**config.mk**
```make
export PLATFORM = asap7
export DESIGN_NAME = program_sequencer_stack
export DESIGN_NICKNAME = d
export VERILOG_FILES = /design/src/rtl/program_sequencer_stack.sv
export SDC_FILE = /design/constraint.sdc
export NUM_CORES = 1
export LEC_CHECK = 0
export BUFFER_PORTS_ARGS = -buffer_cell BUFx4_ASAP7_75t_R
export CAP_MARGIN = 0
export CORE_ASPECT_RATIO = 1.5
export CORE_MARGIN = 1
export CORE_UTILIZATION = 49
export CORNER = WC
export DETAILED_ROUTE_END_ITERATION = 10
export HOLD_SLACK_MARGIN = 6.0
export PLACE_DENSITY_LB_ADDON = 0.25
export SLEW_MARGIN = 20
export SYNTH_ARGS = -nofsm -noshare
export SYNTH_HDL_FRONTEND = slang
export SYNTH_SLANG_ARGS = --single-unit
```
**constraint.sdc**
```tcl
# times in ps, capacitances in fF
create_clock -name clk -period 695 [get_ports clk]
set_input_delay 34.75 -clock clk [delete_from_list [all_inputs] [get_ports clk]]
set_output_delay 34.75 -clock clk [all_outputs]
set_load 0.5 [all_outputs]
```
**src/rtl/program_sequencer_stack.sv**
```systemverilog
// program_sequencer_stack: program counter with a call/return stack, sticky stack-error flags, and a hardware loop that exists only when SEQ_LOOP_EN is defined
module program_sequencer_stack #(
    parameter int PC_W = 8,
    parameter int STACK_DEPTH = 4,
    parameter int LOOP_W = 4
) (
    input  logic clk,
    input  logic reset,
    input  logic jmp,
    input  logic jmp_nz,
    input  logic zero_flag,
    input  logic call,
    input  logic ret,
    input  logic [PC_W-1:0] jmp_addr,
    input  logic loop_start,
    input  logic [LOOP_W-1:0] loop_cnt,
    input  logic loop_end,
    output logic [PC_W-1:0] pm_address,
    output logic [$clog2(STACK_DEPTH+1)-1:0] stack_level,
    output logic stack_ovf,
    output logic stack_unf
);
    localparam int LVL_W = $clog2(STACK_DEPTH+1);
    localparam int STK_W = STACK_DEPTH * PC_W;
    localparam logic [LVL_W-1:0] FULL = LVL_W'(STACK_DEPTH);
    logic [STK_W-1:0] stack;
    logic [PC_W-1:0] pc_inc, pc_next, loop_addr;
    logic full, empty, jump, redirect, push, pop, loop_back;
    assign pc_inc = pm_address + PC_W'(1);
    assign full = stack_level == FULL;
    assign empty = stack_level == '0;
    assign jump = call | jmp | (jmp_nz & ~zero_flag);
    assign redirect = ret | jump;
    assign push = ~ret & call & ~full;
    assign pop = ret & ~empty;
`ifdef SEQ_LOOP_EN
    logic loop_active;
    logic [LOOP_W-1:0] loop_count;
    assign loop_back = ~redirect & loop_end & loop_active & (loop_count != '0);
    always_ff @(posedge clk) begin
        if (reset) begin
            loop_active <= 1'b0;
            loop_count <= '0;
            loop_addr <= '0;
        end else if (!redirect) begin
            if (loop_start) begin
                loop_active <= 1'b1;
                loop_count <= loop_cnt;
                loop_addr <= pc_inc;
            end else if (loop_end && loop_active) begin
                loop_active <= loop_back;
                loop_count <= loop_back ? loop_count - LOOP_W'(1) : loop_count;
            end
        end
    end
`else
    logic loop_unused;
    assign loop_unused = ^{loop_start, loop_cnt, loop_end};
    assign loop_back = 1'b0;
    assign loop_addr = '0;
`endif
    // top of stack lives in the low PC_W bits; push shifts up, pop shifts down
    always_comb begin
        pc_next = pop ? stack[PC_W-1:0] : ret ? pc_inc : jump ? jmp_addr : loop_back ? loop_addr : pc_inc;
    end
    always_ff @(posedge clk) begin
        if (push)
            stack <= (stack << PC_W) | STK_W'(pc_inc);
        else if (pop)
            stack <= stack >> PC_W;
    end
    always_ff @(posedge clk) begin
        if (reset) begin
            pm_address <= '0;
            stack_level <= '0;
            stack_ovf <= 1'b0;
            stack_unf <= 1'b0;
        end else begin
            pm_address <= pc_next;
            stack_level <= push ? stack_level + LVL_W'(1) : pop ? stack_level - LVL_W'(1) : stack_level;
            stack_ovf <= stack_ovf | (~ret & call & full);
            stack_unf <= stack_unf | (ret & empty);
        end
    end
endmodule
```
**asap7_excerpts/config.mk**
```make
# From asap7/config.mk (excerpt)
# A value set with ?= is a default, which the design's own settings replace.
export DONT_USE_CELLS          = *x1p*_ASAP7* *xp*_ASAP7*
export DONT_USE_CELLS          += SDF* ICG*
export IO_PLACER_H             ?= M4
export IO_PLACER_V             ?= M5
export MIN_ROUTING_LAYER       ?= M2
export MIN_CLK_ROUTING_LAYER   ?= M4
export MAX_ROUTING_LAYER       ?= M7
```
**asap7_excerpts/tech.lef**
```lef
# From asap7/lef/asap7_tech_1x_201209.lef (excerpt)
LAYER M1
  TYPE ROUTING ;
  DIRECTION VERTICAL ;
  PITCH 0.036 ;
  WIDTH 0.018 ;
END M1
LAYER M2
  TYPE ROUTING ;
  DIRECTION HORIZONTAL ;
  WIDTH 0.018 ;
  PITCH 0.045 0.036 ;
END M2
LAYER M3
  TYPE ROUTING ;
  DIRECTION VERTICAL ;
  PITCH 0.036 ;
  WIDTH 0.018 ;
END M3
LAYER M4
  TYPE ROUTING ;
  DIRECTION HORIZONTAL ;
  PITCH 0.048 ;
  WIDTH 0.024 ;
END M4
LAYER M5
  TYPE ROUTING ;
  DIRECTION VERTICAL ;
  PITCH 0.048 ;
  WIDTH 0.024 ;
END M5
LAYER M6
  TYPE ROUTING ;
  DIRECTION HORIZONTAL ;
  PITCH 0.064 ;
  WIDTH 0.032 ;
END M6
LAYER M7
  TYPE ROUTING ;
  DIRECTION VERTICAL ;
  PITCH 0.064 ;
  WIDTH 0.032 ;
  TYPE ROUTING ;
  DIRECTION VERTICAL ;
END M7
# From asap7/lef/asap7sc7p5t_28_R_1x_220121a.lef (excerpt)
SITE asap7sc7p5t
  CLASS CORE ;
  SIZE 0.054 BY 0.270 ;
END asap7sc7p5t
```
**asap7_excerpts/setRC.tcl**
```tcl
# From asap7/setRC.tcl (excerpt)
# kohm/um and fF/um, for estimates until the routed wires are extracted.
set_layer_rc -layer M2 -resistance 4.62311E-02 -capacitance 1.84542E-01
set_layer_rc -layer M3 -resistance 3.63251E-02 -capacitance 1.53955E-01
set_layer_rc -layer M4 -resistance 2.03083E-02 -capacitance 1.89434E-01
set_layer_rc -layer M5 -resistance 1.93005E-02 -capacitance 1.71593E-01
set_layer_rc -layer M6 -resistance 1.18619E-02 -capacitance 1.76146E-01
set_layer_rc -layer M7 -resistance 1.25311E-02 -capacitance 1.47030E-01
set_wire_rc -signal -resistance 3.23151E-02 -capacitance 1.73323E-01
set_wire_rc -clock -resistance 5.13971E-02 -capacitance 1.44549E-01
```
**asap7_excerpts/cells.lib**
```liberty
/* Excerpt of the cell library that the flow read, with its values unchanged. It holds, for a
   selection of cell families, the type with the most total area after synthesis of run 1. Some
   cells of the worst setup path after layout of run 1 are included. Some of that path's arcs have
   their delay table, in full. All files have the units and conditions of the first. Other cells,
   attributes and tables are omitted. */
/* asap7/lib/NLDM/asap7sc7p5t_AO_RVT_SS_nldm_211120.lib.gz */
library (asap7sc7p5t_AO_RVT_SS_nldm_211120) {
  delay_model : table_lookup;
  capacitive_load_unit (1,ff);
  leakage_power_unit : "1pW";
  time_unit : "1ps";
  voltage_unit : "1V";
  nom_temperature : 100;
  nom_voltage : 0.63;
  operating_conditions (PVT_0P63V_100C) {
    process : 1;
    temperature : 100;
    voltage : 0.63;
  }
  lu_table_template (delay_template_7x7_x1) {
    variable_1 : input_net_transition;
    variable_2 : total_output_net_capacitance;
  }
  cell (AOI211x1_ASAP7_75t_R) {
    area : 0.17496;
    leakage_power () {
      value : 1473.67;
    }
    pin (Y) {
      direction : output;
      function : "(!A1 * !B * !C) + (!A2 * !B * !C)";
      timing () {
        related_pin : "A2";
        timing_sense : negative_unate;
        timing_type : combinational;
        cell_fall (delay_template_7x7_x1) {
          index_1 ("5, 10, 20, 40, 80, 160, 320");
          index_2 ("0.72, 1.44, 2.88, 5.76, 11.52, 23.04, 46.08");
          values ( \
            "20.693, 27.2204, 40.0144, 65.2986, 115.621, 216.016, 416.65", \
            "22.1795, 28.7301, 41.5205, 66.8156, 117.127, 217.537, 418.15", \
            "25.3933, 31.9977, 44.7883, 70.1771, 120.42, 220.757, 421.344", \
            "32.2798, 38.9052, 51.6994, 76.8489, 127.073, 227.343, 427.948", \
            "43.2358, 51.6039, 65.8534, 91.2087, 141.285, 241.168, 441.396", \
            "58.7944, 70.0529, 88.9804, 119.217, 169.525, 268.992, 468.381", \
            "81.6399, 96.4363, 121.472, 161.223, 224.27, 324.344, 524.703" \
          );
        }
      }
    }
    pin (A1) {
      direction : input;
      capacitance : 0.760731;
    }
    pin (A2) {
      direction : input;
      capacitance : 0.842862;
    }
    pin (B) {
      direction : input;
      capacitance : 0.820116;
    }
    pin (C) {
      direction : input;
      capacitance : 0.904409;
    }
  }
}
/* asap7/lib/NLDM/asap7sc7p5t_INVBUF_RVT_SS_nldm_220122.lib.gz */
library (asap7sc7p5t_INVBUF_RVT_SS_nldm_211120) {
  lu_table_template (delay_template_7x7_x1) {
    variable_1 : input_net_transition;
    variable_2 : total_output_net_capacitance;
  }
  cell (BUFx3_ASAP7_75t_R) {
    area : 0.08748;
    pin (Y) {
      direction : output;
      function : "A";
      timing () {
        related_pin : "A";
        timing_sense : positive_unate;
        timing_type : combinational;
        cell_fall (delay_template_7x7_x1) {
          index_1 ("5, 10, 20, 40, 80, 160, 320");
          index_2 ("1.44, 2.88, 5.76, 11.52, 23.04, 46.08, 92.16");
          values ( \
            "24.8193, 28.1881, 33.8516, 43.8214, 62.7618, 100.097, 174.548", \
            "26.432, 29.8185, 35.4588, 45.4512, 64.3912, 101.754, 176.216", \
            "30.0864, 33.4763, 39.1304, 49.1311, 68.0859, 105.434, 179.877", \
            "37.0392, 40.4033, 46.0787, 56.0753, 74.8951, 112.239, 186.67", \
            "47.6339, 51.3206, 57.2445, 67.4644, 86.3942, 123.388, 197.774", \
            "61.529, 65.5229, 72.0153, 82.5057, 101.724, 138.992, 212.794", \
            "79.2514, 83.8899, 91.0093, 102.165, 121.673, 158.937, 233.361" \
          );
        }
      }
    }
    pin (A) {
      direction : input;
      capacitance : 0.587707;
    }
  }
}
/* asap7/lib/NLDM/asap7sc7p5t_OA_RVT_SS_nldm_211120.lib.gz */
library (asap7sc7p5t_OA_RVT_SS_nldm_211120) {
  cell (OA31x2_ASAP7_75t_R) {
    area : 0.2187;
    leakage_power () {
      value : 2575.97;
    }
    pin (Y) {
      direction : output;
      function : "(A1 * B1) + (A2 * B1) + (A3 * B1)";
    }
    pin (A1) {
      direction : input;
      capacitance : 0.82115;
    }
    pin (A2) {
      direction : input;
      capacitance : 0.825409;
    }
    pin (A3) {
      direction : input;
      capacitance : 1.00409;
    }
    pin (B1) {
      direction : input;
      capacitance : 0.466158;
    }
  }
}
/* asap7/lib/NLDM/asap7sc7p5t_SEQ_RVT_SS_nldm_220123.lib */
library (asap7sc7p5t_SEQ_RVT_SS_nldm_220123) {
  lu_table_template (delay_template_7x7) {
    variable_1 : input_net_transition;
    variable_2 : total_output_net_capacitance;
  }
  cell (DFFHQNx1_ASAP7_75t_R) {
    area : 0.2916;
    leakage_power () {
      value : 3148.24;
    }
    pin (QN) {
      direction : output;
      function : "IQN";
      timing () {
        related_pin : "CLK";
        timing_sense : non_unate;
        timing_type : rising_edge;
        cell_rise (delay_template_7x7) {
          index_1 ("5, 10, 20, 40, 80, 160, 320");
          index_2 ("0.72, 1.44, 2.88, 5.76, 11.52, 23.04, 46.08");
          values ( \
            "68.8935, 76.5347, 89.0468, 110.158, 148.157, 222.098, 369.315", \
            "70.7005, 78.3365, 90.8545, 111.962, 149.964, 223.905, 371.122", \
            "74.3807, 82.0118, 94.5251, 115.641, 153.635, 227.579, 374.803", \
            "81.1795, 88.81, 101.323, 122.435, 160.434, 234.392, 381.591", \
            "91.51, 99.1698, 111.686, 132.8, 170.79, 244.732, 391.961", \
            "106.218, 113.873, 126.389, 147.51, 185.513, 259.439, 406.666", \
            "126.752, 134.408, 146.944, 168.06, 206.058, 280.033, 427.459" \
          );
        }
      }
    }
    pin (CLK) {
      direction : input;
      capacitance : 0.446638;
    }
    pin (D) {
      direction : input;
      capacitance : 0.524726;
    }
    ff (IQN,IQNN) {
      clocked_on : "CLK";
      next_state : "!D";
    }
  }
}
/* asap7/lib/NLDM/asap7sc7p5t_SIMPLE_RVT_SS_nldm_211120.lib.gz */
library (asap7sc7p5t_SIMPLE_RVT_SS_nldm_211120) {
  cell (AND3x1_ASAP7_75t_R) {
    area : 0.08748;
    leakage_power () {
      value : 1507.8;
    }
    pin (Y) {
      direction : output;
      function : "(A * B * C)";
    }
    pin (A) {
      direction : input;
      capacitance : 0.548668;
    }
    pin (B) {
      direction : input;
      capacitance : 0.511133;
    }
    pin (C) {
      direction : input;
      capacitance : 0.510343;
    }
  }
}
```
Use of the excerpt's cells after synthesis of run 1
{"cell_type": "DFFHQNx1", "count": 45, "area_um2": 13.122}
{"cell_type": "AOI211x1", "count": 19, "area_um2": 3.324}
{"cell_type": "AND3x1", "count": 31, "area_um2": 2.712}
{"cell_type": "OA31x2", "count": 7, "area_um2": 1.531}
{"cell_type": "BUFx3", "count": 4, "area_um2": 0.350}
{"cell_type": "types not in the excerpt (28)", "count": 149, "area_um2": 13.807}
{"cell_type": "all cells", "count": 255, "area_um2": 34.846}

Worst setup path after layout of run 1, arc by arc
With extracted wires. A load is pins plus wire; the timer also models wire resistance, so a delay can differ from the table's value at that load.
{"block": "layout_path_start", "kind": "register to register", "launch_clock_arrival_ps": 83.2}
{"cell_type": "DFFHQNx1", "pins": "CLK -> QN", "edge_in_out": "rise -> rise", "input_wire_delay_ps": 0.0, "input_slew_ps": 61.4, "fanout": 7, "load_fF": 7.36, "cell_delay_ps": 138.2}
{"cell_type": "AND2x4", "pins": "B -> Y", "edge_in_out": "rise -> rise", "input_wire_delay_ps": 0.9, "input_slew_ps": 123.0, "fanout": 4, "load_fF": 2.89, "cell_delay_ps": 53.2}
{"cell_type": "AOI211x1", "pins": "A2 -> Y", "edge_in_out": "rise -> fall", "input_wire_delay_ps": 0.1, "input_slew_ps": 21.6, "fanout": 11, "load_fF": 8.25, "cell_delay_ps": 91.6}
{"cell_type": "BUFx3", "pins": "A -> Y", "edge_in_out": "fall -> fall", "input_wire_delay_ps": 1.8, "input_slew_ps": 176.5, "fanout": 24, "load_fF": 19.77, "cell_delay_ps": 95.0}
{"cell_type": "AOI211x1", "pins": "C -> Y", "edge_in_out": "fall -> rise", "input_wire_delay_ps": 7.6, "input_slew_ps": 85.9, "fanout": 1, "load_fF": 0.66, "cell_delay_ps": 33.2}
{"cell_type": "AO21x1", "pins": "B -> Y", "edge_in_out": "rise -> rise", "input_wire_delay_ps": 0.1, "input_slew_ps": 45.0, "fanout": 1, "load_fF": 0.57, "cell_delay_ps": 30.6}
{"block": "layout_capture", "t_arrival_ps": 535.3, "required_ps": 757.4, "path_slack_ps": 222.1}

==> results.cfg, run 1 <==
[global_routing]
grt_pass1_wl_um = 1020
grt_util_all_layers = 0.0725
use_m3 = 0.152
grt_max_degree = 39
use_m2 = 0.151
grtUsagem4 = 0.0270
grt_busiest_layer = M3
grt_pass1_vias = 2285
grt.overflow.total = 0

[synthesis]
yosysTopAreaCellShare = 0.377
synth-simple-area-share = 0.158
ys_warn_count = 1
mappedNetlistArea_sq_um = 34.8
yosysSeqAreaShare = 0.377
ys_types = 33
synth_xor_area_frac = 0.0230
syn_inst = 255
synth_compound_area_frac = 0.352
synthTopCellsByArea = DFFHQNx1, AOI211x1, AND3x1
synth_fa_ha_area_frac = 0
syn_nets = 276
ys_ff_latch = 45
syn_avg_cell_area_sq_um = 0.137
yosys.area.top_type = DFFHQNx1
synth_comb_area_leader = compound AO/OA/AOI/OAI gates

[timing]
max_slew_margin = 0.380
worst_clock_skew_ps = 8.35
drv_slew = 0
fmaxAchievable_mhz = 2110
period_share = 0.680
finalHoldViolations = 0
rsz0062_at_grt = false
fin_setup_tns_ps = 0
setup_viol = 0
fin_crit_ps = 473
worst_pin_slew_ps = 198
finalHoldWorstSlack_ps = 13.8

[floorplanning]
fp.dieArea_sq_um = 110
die_w_um = 8.89
core-area_sq_um = 68.5
ios = 34
start_util = 0.509
fp-row-count = 37
die_h_um = 12.3

[layout]
finalNetCount = 297
final_layout_size_suffix_gt1_frac = 0.300
fillers = 345
n_antenna_cell = 0
syn2layout_area_growth_pct = 13.3

[detailed_routing]
ant_nets = 0
wl_um = 592
drc = 0
wl_per_cell_um = 1.69
vias = 2281
first_iter_violations = 40
drt-vias-per-instance = 6.50
drtPass1Iterations = 2

[critical_path]
cp.required_ps = 757
critPathLaunchType = flop
cp_cell_sequence = AND2x4, AOI211x1, BUFx3, AOI211x1, AO21x1
cpPeakStageDelay_ps = 138
cp.arrival_ps = 535
slowest_stage = DFFHQNx1
critPathKind = flop to flop
critPathMaxFanout = 24
crit_top_cell = AOI211x1
end_kind = flop

[place]
dp_hpwl_um = 426
portBuffers = 27
gp_congestion = 0.514

[clock_network]
path_clk_slew_ps = 61
htree_levels = 2
ctsResizeCount = 0
clock_latency_ps = 83
cts_tree = done
post_cts.repair.setup_buffers = 0
numClockSinks = 45
clk_path_buf_depth = 2
cts_buffers = 5
cts_root_buffer = BUFx2

[power_and_ir_drop]
p_leak_nw = 446
powerDensity_nw_per_um2 = 4470
peakVddDrop_mv = 1.19

[flow_run]
cap_violations = 0

[hold_path]
holdCritPathClass = input pin to flop

[outcome]
status = completed
-- Yosys cell counts --
master,n
DFFHQNx1,45
INVx1,32
AND3x1,31
AO21x1,26
AOI211x1,19
BUFx2,13
OA21x2,12
AOI21x1,10
OAI22x1,8
AND2x2,7
OA31x2,7
OAI21x1,5
OR3x1,5
BUFx3,4
XNOR2x2,4
AND4x1,3
NAND2x1,3
OA211x2,3
AO221x1,2
BUFx4f,2
NOR2x1,2
AND2x4,1
AO211x2,1
AO32x1,1
BUFx6f,1
INVx3,1
NAND2x2,1
NAND3x2,1
OR2x2,1
OR4x1,1
OR4x2,1
OR5x1,1
XOR2x2,1
-- critical path, delay by kind of cell (launching register included) --
family	cells	cell delay (ps)
flip-flops	1	138
buffers and inverters	1	95
AND/OR/NAND/NOR	1	53
AO/OA/AOI/OAI	3	155
-- cell type report --
type,count,area (sq um),area share
clock buffer,8,0.846,0.0214
sequential,45,13.1,0.332
multi-input combinational,157,18.6,0.471
tap,74,2.16,0.0547
inverter,33,1.47,0.0373
timing repair buffer,34,3.30,0.0835
-- what timing repair did --
item | 4_1_cts | 5_1_grt
setup endpoints to repair | 0 | 0
endpoints found under the hold margin | 2 | 0
hold buffers | 3 | 0
-- state kept, by name, summed over array words and instances, names as in the netlist --
register and flops:
stack 32, pm_address 8, stack_level 3, stack_ovf 1, stack_unf 1
-- layout by cell type, fill, tap and decap left out, types with 2 or more instances in the layout --
master,netlist,final
NOR2x1,2,2
OA31x2,7,7
OA211x2,3,3
OAI22x1,8,8
OAI21x1,5,5
AO21x1,26,26
AND2x2,7,7
BUFx3,4,2
OR3x1,5,5
AOI21x1,10,10
XNOR2x2,4,4
OA21x2,12,12
AOI211x1,19,19
INVx1,32,32
BUFx2,13,11
BUFx4,0,27
AO221x1,2,2
AND3x1,31,31
DFFHQNx1,45,45
AND4x1,3,3
NAND2x1,3,3
BUFx10,0,2
-- logic make-up (layout without fill, tap and decap cells) --
family | count (synthesis) | after routing
flops | 45 | 45
xor+xnor | 5 | 5
compound gates | 94 | 94
simple gates | 58 | 58
buf+inv | 53 | 75
-- power breakdown --
part / switching [mW] / internal, mW
combinational: 0.0197 / 0.0253
clock: 0.0189 / 0.0163
sequential: 0.0127 / 0.0830
-- metal layers --
layer / routed length [um] / share of wire / vias up
M1: - / - / 940
M7: 0 / 0 / -
M3: 312 / 0.53 / 79
M4: 39 / 0.066 / 17
M5: 16 / 0.027 / 0
M6: 0 / 0 / 0
M2: 224 / 0.38 / 1245
-- per-stage QoR --
stage                     cell area [sq um]  setup slack (ps)   util  total power [mW]  instances
after floorplan                        34.8               335      -             0.136        255
after global placement                 38.4               238  0.561             0.143        340
after detailed placement               38.4               233  0.561             0.144        340
after CTS                              39.5               221  0.576             0.177        351
after global routing                   39.5               197  0.576             0.183        351
final                                  39.5               222  0.576             0.176        351
-- path summary, 6_finish.rpt --
check                                                  from                        to  depth (start not counted)  slack, ps
worst max-delay path            stack_level[1]$_SDFFE_PP0P_       stack[19]$_DFFE_PP_                          5        222
worst min-delay path                            jmp_addr[7]  pm_address[7]$_SDFF_PP0_                          3         14
worst min register to register      stack[26]$_SDFFCE_PN0P_   stack[26]$_SDFFCE_PN0P_                          1         77
worst max register to register  stack_level[1]$_SDFFE_PP0P_       stack[19]$_DFFE_PP_                          5        222
Power figures use the tool's default switching activity.
==> run 2: changes to the inputs <==
==> constraint.sdc (replaced) <==
# times in ps, capacitances in fF
create_clock -name clk -period 450 [get_ports clk]
set_input_delay 22.5 -clock clk [delete_from_list [all_inputs] [get_ports clk]]
set_output_delay 22.5 -clock clk [all_outputs]
set_load 0.5 [all_outputs]
==> results.cfg, run 2 (synthesized netlist as in run 1, its figures left out) <==
[hold_path]
holdCritPathClass = input pin to flop

[detailed_routing]
ant_nets = 0
vias = 2380
drtPass1Iterations = 4
drc = 0
first_iter_violations = 59
wl_per_cell_um = 1.69
drt-vias-per-instance = 6.56
wl_um = 615

[timing]
setup_viol = 0
drv_slew = 0
setup_ws_ps = 40.1
period_share = 0.911
max_slew_margin = 0.561
worst_clock_skew_ps = 8.16
worst_pin_slew_ps = 140
finalHoldWorstSlack_ps = 14.5
fmaxAchievable_mhz = 2440
fin_setup_tns_ps = 0
fin_crit_ps = 410
rsz0062_at_grt = false
finalHoldViolations = 0

[global_routing]
grt.overflow.total = 0
grt_pass1_wl_um = 1030
grt_pass1_vias = 2326
grt_util_all_layers = 0.0729
grt_max_degree = 39

[layout]
largest_register_ffs = 32
reg_top3 = stack x32, pm_address x8, stack_level x3
fillers = 361
n_antenna_cell = 0
regMostFlops = stack
final_common_cell = DFFHQNx1
layout_common_cells = DFFHQNx1, INVx1, AND3x1
final_layout_size_suffix_gt1_frac = 0.329
finalNetCount = 311
syn2layout_area_growth_pct = 15.6
finalNonFillerCells = 363

[power_and_ir_drop]
peakVddDrop_mv = 1.67
p_leak_nw = 458
powerDensity_nw_per_um2 = 6560

[floorplanning]
die_w_um = 8.89
core-area_sq_um = 68.5
die_h_um = 12.3
start_util = 0.509
fp.dieArea_sq_um = 110
fp-row-count = 37
ios = 34

[critical_path]
path_buf_inv = 1
cpPeakStageDelay_ps = 134
end_kind = flop
slowest_stage = DFFHQNx1
cp.required_ps = 510
critPathKind = flop to flop
cp_cell_sequence = AND2x4, AOI211x1, BUFx3, AOI211x1, AO21x1
cp_top_family = flip-flops
critPathLaunchType = flop
crit_top_cell = AOI211x1
cp.arrival_ps = 470
critPathMaxFanout = 24

[clock_network]
post_cts.repair.setup_buffers = 0
numClockSinks = 45
cts_buffers = 5
path_clk_slew_ps = 60
clock_latency_ps = 81
ctsResizeCount = 0
htree_levels = 2
cts_root_buffer = BUFx2
cts_tree = done
clk_path_buf_depth = 2

[outcome]
status = completed

[place]
dp.cells = 346
detailedPlace.worstSlack_ps = 51.3
dp_hpwl_um = 436
portBuffers = 27
gp_congestion = 0.516

[flow_run]
cap_violations = 0
==> run 2: changes by cell type in the layout (fill, tap and decap cells not counted), sizes merged <==
cell  before  now
BUF       42   54
==> run 2: final timing paths <==
path	startpoint	endpoint	slack (ps)	cells past startpoint
min reg2reg	stack[31]$_SDFFCE_PN0P_	stack[31]$_SDFFCE_PN0P_	76	1
min	jmp_addr[1]	pm_address[1]$_SDFF_PP0_	15	3
max reg2reg	stack_level[0]$_SDFFE_PP0P_	stack[12]$_DFFE_PP_	40	5
max	stack_level[0]$_SDFFE_PP0P_	stack[12]$_DFFE_PP_	40	5
==> run 2: routing by layer <==
layer / global-route usage / wire, um
M2: 0.151 / 235
M3: 0.156 / 325
M4: 0.0243 / 39
M5: 0.0221 / 16
M6: 0 / 0
M7: 0 / 0
==> run 2: timing repair <==
item / in CTS / in global routing
hold buffers: 10 / 1
hold endpoints to repair: 9 / 1
endpoints found under the setup margin: 0 / 0
==> run 2: power by group <==
group / internal, mW / total (mW) / leakage (nW) / switching, mW
logic: 0.0405 / 0.0721 / 318 / 0.0313
clock network: 0.0163 / 0.0442 / 8.96 / 0.0279
registers: 0.128 / 0.148 / 132 / 0.0195
total: 0.185 / 0.264 / 458 / 0.0787
==> run 2: final cells by class <==
cell class,count,area [sq um],share of cell area
clock buffer,6,0.569,0.0141
multi-input combinational,157,18.6,0.461
sequential,45,13.1,0.326
timing repair buffer,48,4.39,0.109
inverter,33,1.47,0.0366
tap,74,2.16,0.0536
==> run 2: stage by stage <==
stage,total power [mW],area (sq um),utilization
floorplan,0.209,34.8,-
global placement,0.221,38.9,0.568
detailed placement,0.222,38.9,0.568
CTS,0.265,40.2,0.587
global route,0.273,40.3,0.588
finish,0.264,40.3,0.588
==> run 2: tightest hold or removal path, cell delays in order <==
cell    delay (ps)
BUFx4           34
AO32x1          35
OA21x2          36
==> run 3: changes to the inputs <==
--- a/config.mk
+++ b/config.mk
@@ -5,6 +5,7 @@
 export SDC_FILE = /design/constraint.sdc
 export NUM_CORES = 1
 export LEC_CHECK = 0
+export ABC_AREA = 1
 export BUFFER_PORTS_ARGS = -buffer_cell BUFx4_ASAP7_75t_R
 export CAP_MARGIN = 0
 export CORE_ASPECT_RATIO = 1.5
@@ -14,6 +15,7 @@
 export DETAILED_ROUTE_END_ITERATION = 10
 export HOLD_SLACK_MARGIN = 6.0
 export PLACE_DENSITY_LB_ADDON = 0.25
+export REMOVE_ABC_BUFFERS = 1
 export SLEW_MARGIN = 20
 export SYNTH_ARGS = -nofsm -noshare
 export SYNTH_HDL_FRONTEND = slang
==> constraint.sdc (replaced) <==
# times in ps, capacitances in fF
create_clock -name clk -period 450 [get_ports clk]
set_input_delay 45 -clock clk [delete_from_list [all_inputs] [get_ports clk]]
set_output_delay 45 -clock clk [all_outputs]
set_load 0.5 [all_outputs]
==> results.cfg, run 3 <==
[floorplanning]
fp.dieArea_sq_um = 108
fp-row-count = 37
start_util = 0.505
die_w_um = 8.83
die_h_um = 12.2
ios = 34
core-area_sq_um = 68.0

[detailed_routing]
drc = 0
wl_m4_um = 31
first_iter_violations = 34
highest_layer = M5
wl_m3_um = 286
drt-vias-per-instance = 5.94
vias = 2239
wl_m2_um = 222
drtPass1Iterations = 2
ant_nets = 0
wl_um = 560
wl_per_cell_um = 1.49

[power_and_ir_drop]
clkPwrFrac = 0.148
p_leak_nw = 445
peakVddDrop_mv = 2.47
power_frac_comb = 0.394
p_sw_frac = 0.348
power.sequential.fraction = 0.458
internal_power_mw = 0.271
powerDensity_nw_per_um2 = 10400
p_sw_mw = 0.145

[layout]
n_antenna_cell = 0
final_common_cell = DFFHQNx1
fillers = 344
reg_top3 = stack x32, pm_address x8, stack_level x3
syn2layout_area_growth_pct = 16.9
regMostFlops = stack
final_layout_size_suffix_gt1_frac = 0.261
layout_common_cells = DFFHQNx1, AO21x1, INVx1
final_util = 0.590
fin_area_sq_um = 40.1
finalNetCount = 323
largest_register_ffs = 32

[synthesis]
async_flop_share = 0
ys_ff_latch = 45
ys_types = 26
synthTopCellsByArea = DFFHQNx1, AO21x1, NAND2x1
yosysTopAreaCellShare = 0.382
mappedNetlistArea_sq_um = 34.3
syn_inst = 269
yosys.area.top_type = DFFHQNx1
yosysMostFrequentCell = DFFHQNx1
ys_warn_count = 1
yosysSeqAreaShare = 0.382
ys.flop_type = DFFHQNx1
synthTopCellsByCount = DFFHQNx1, AO21x1, INVx1
syn_avg_cell_area_sq_um = 0.128

[timing]
rsz0062_at_grt = false
finalHoldViolations = 0
setup_viol = 0
worst_clock_skew_ps = 11.4
fin_crit_ps = 386
fmaxAchievable_mhz = 2590
max_slew_margin = 0.538
setup_ws_ps = 63.6
worst_pin_slew_ps = 148
drv_slew = 0
period_share = 0.859

[critical_path]
end_kind = flop
critPathLaunchType = flop
r2r-start = stack_level[0]$_SDFFE_PP0P_
cp.required_ps = 517
reg2reg_slack_ps = 64
critPathMaxFanout = 31
r2r_end = stack[13]$_DFFE_PP_
reg2reg_depth = 6
cp.arrival_ps = 453
critPathKind = flop to flop

[outcome]
status = completed

[clock_network]
path_clk_slew_ps = 66
post_cts.repair.setup_buffers = 0
numClockSinks = 45
htree_levels = 2
clock_latency_ps = 86
cts_buffers = 5
ctsResizeCount = 0
cts_root_buffer = BUFx2
clk_path_buf_depth = 2
cts_tree = done

[global_routing]
grt_pass1_wl_um = 954
grt_max_degree = 32
grt_util_all_layers = 0.0676
grt.overflow.total = 0
grt_pass1_vias = 2264

[place]
detailedPlace.worstSlack_ps = 24.4
place_area_sq_um = 38.9
portBuffers = 27
dp_hpwl_um = 415
gp_congestion = 0.519

[hold_path]
holdCritPathClass = input pin to flop
holdPathEnd = stack_level[1]$_SDFFE_PP0P_
hp-start = reset
hold_depth = 3

[flow_run]
cap_violations = 0
-- run 3: through the flow --
stage / instances / total power, mW / hold slack (ps) / setup TNS, ps
finish: 377 / 0.416 / 11.2 / 0
floorplan: 253 / 0.327 / 36.3 / -8803
global route: 377 / 0.432 / 8.50 / 0
global placement: 366 / 0.357 / 77.0 / 0
detailed placement: 366 / 0.359 / 77.7 / 0
CTS: 377 / 0.418 / 11.0 / 0
-- run 3: area by class of cell --
type                    count  area, sq um  share of cell area
clock buffers               7        0.919              0.0229
flip-flops and latches     45         13.1               0.327
clock inverters             1       0.0729             0.00182
multi-input cells         173         18.2               0.453
inverters                  35         1.56              0.0389
repair buffers             42         4.08               0.102
well taps                  74         2.16              0.0538
-- run 3: repair_timing --
action	in CTS	in global routing
hold buffers	3	0
setup endpoints to repair	0	0
hold endpoints to repair	3	0
-- run 3: worst max-delay path, cell delays in order (launching register included) --
cell and delay, ps:
DFFHQNx1 97, AND2x4 41, AOI21x1 42, BUFx3 97, NAND2x1 34, OAI21x1 18
AO21x1 32
-- run 3: layer usage --
layer  global-route usage  vias up
M1                      -      943
M2                  0.140     1196
M3                  0.145       80
M4                 0.0177       20
M5                 0.0242        0
M6                      0        0
M7                      0        -
-- run 3: power groups by stage --
| stage | Sequential [mW] | Clock (mW) | Combinational, mW |
|---|---|---|---|
| global route | 0.193 | 0.0647 | 0.174 |
| CTS | 0.191 | 0.0622 | 0.165 |
| floorplan | 0.194 | 0 | 0.133 |
| detailed placement | 0.195 | 0 | 0.164 |
| finish | 0.191 | 0.0617 | 0.164 |
| global placement | 0.195 | 0 | 0.162 |
-- run 3: cells by family after synthesis --
logic type / count (synthesis) / synth area share
AOI/OAI and AO/OA: 94 / 0.306
xor gates and xnor gates: 5 / 0.0234
buffers and inverters: 51 / 0.0875
DFF: 45 / 0.382
and+or+nand+nor: 74 / 0.201
-- run 3: how the worst max path moves through the flow --
stage	to	start	cells after the start	slack, ps
after floorplan	stack[1]$_DFFE_PP_	stack_level[1]$_SDFFE_PP0P_	6	-307
after global placement	stack[14]$_DFFE_PP_	ret	8	31
after detailed placement	stack[14]$_DFFE_PP_	ret	8	24
after CTS	stack[13]$_DFFE_PP_	stack_level[0]$_SDFFE_PP0P_	6	66
after global routing	stack[13]$_DFFE_PP_	stack_level[0]$_SDFFE_PP0P_	6	50
final	stack[13]$_DFFE_PP_	stack_level[0]$_SDFFE_PP0P_	6	64
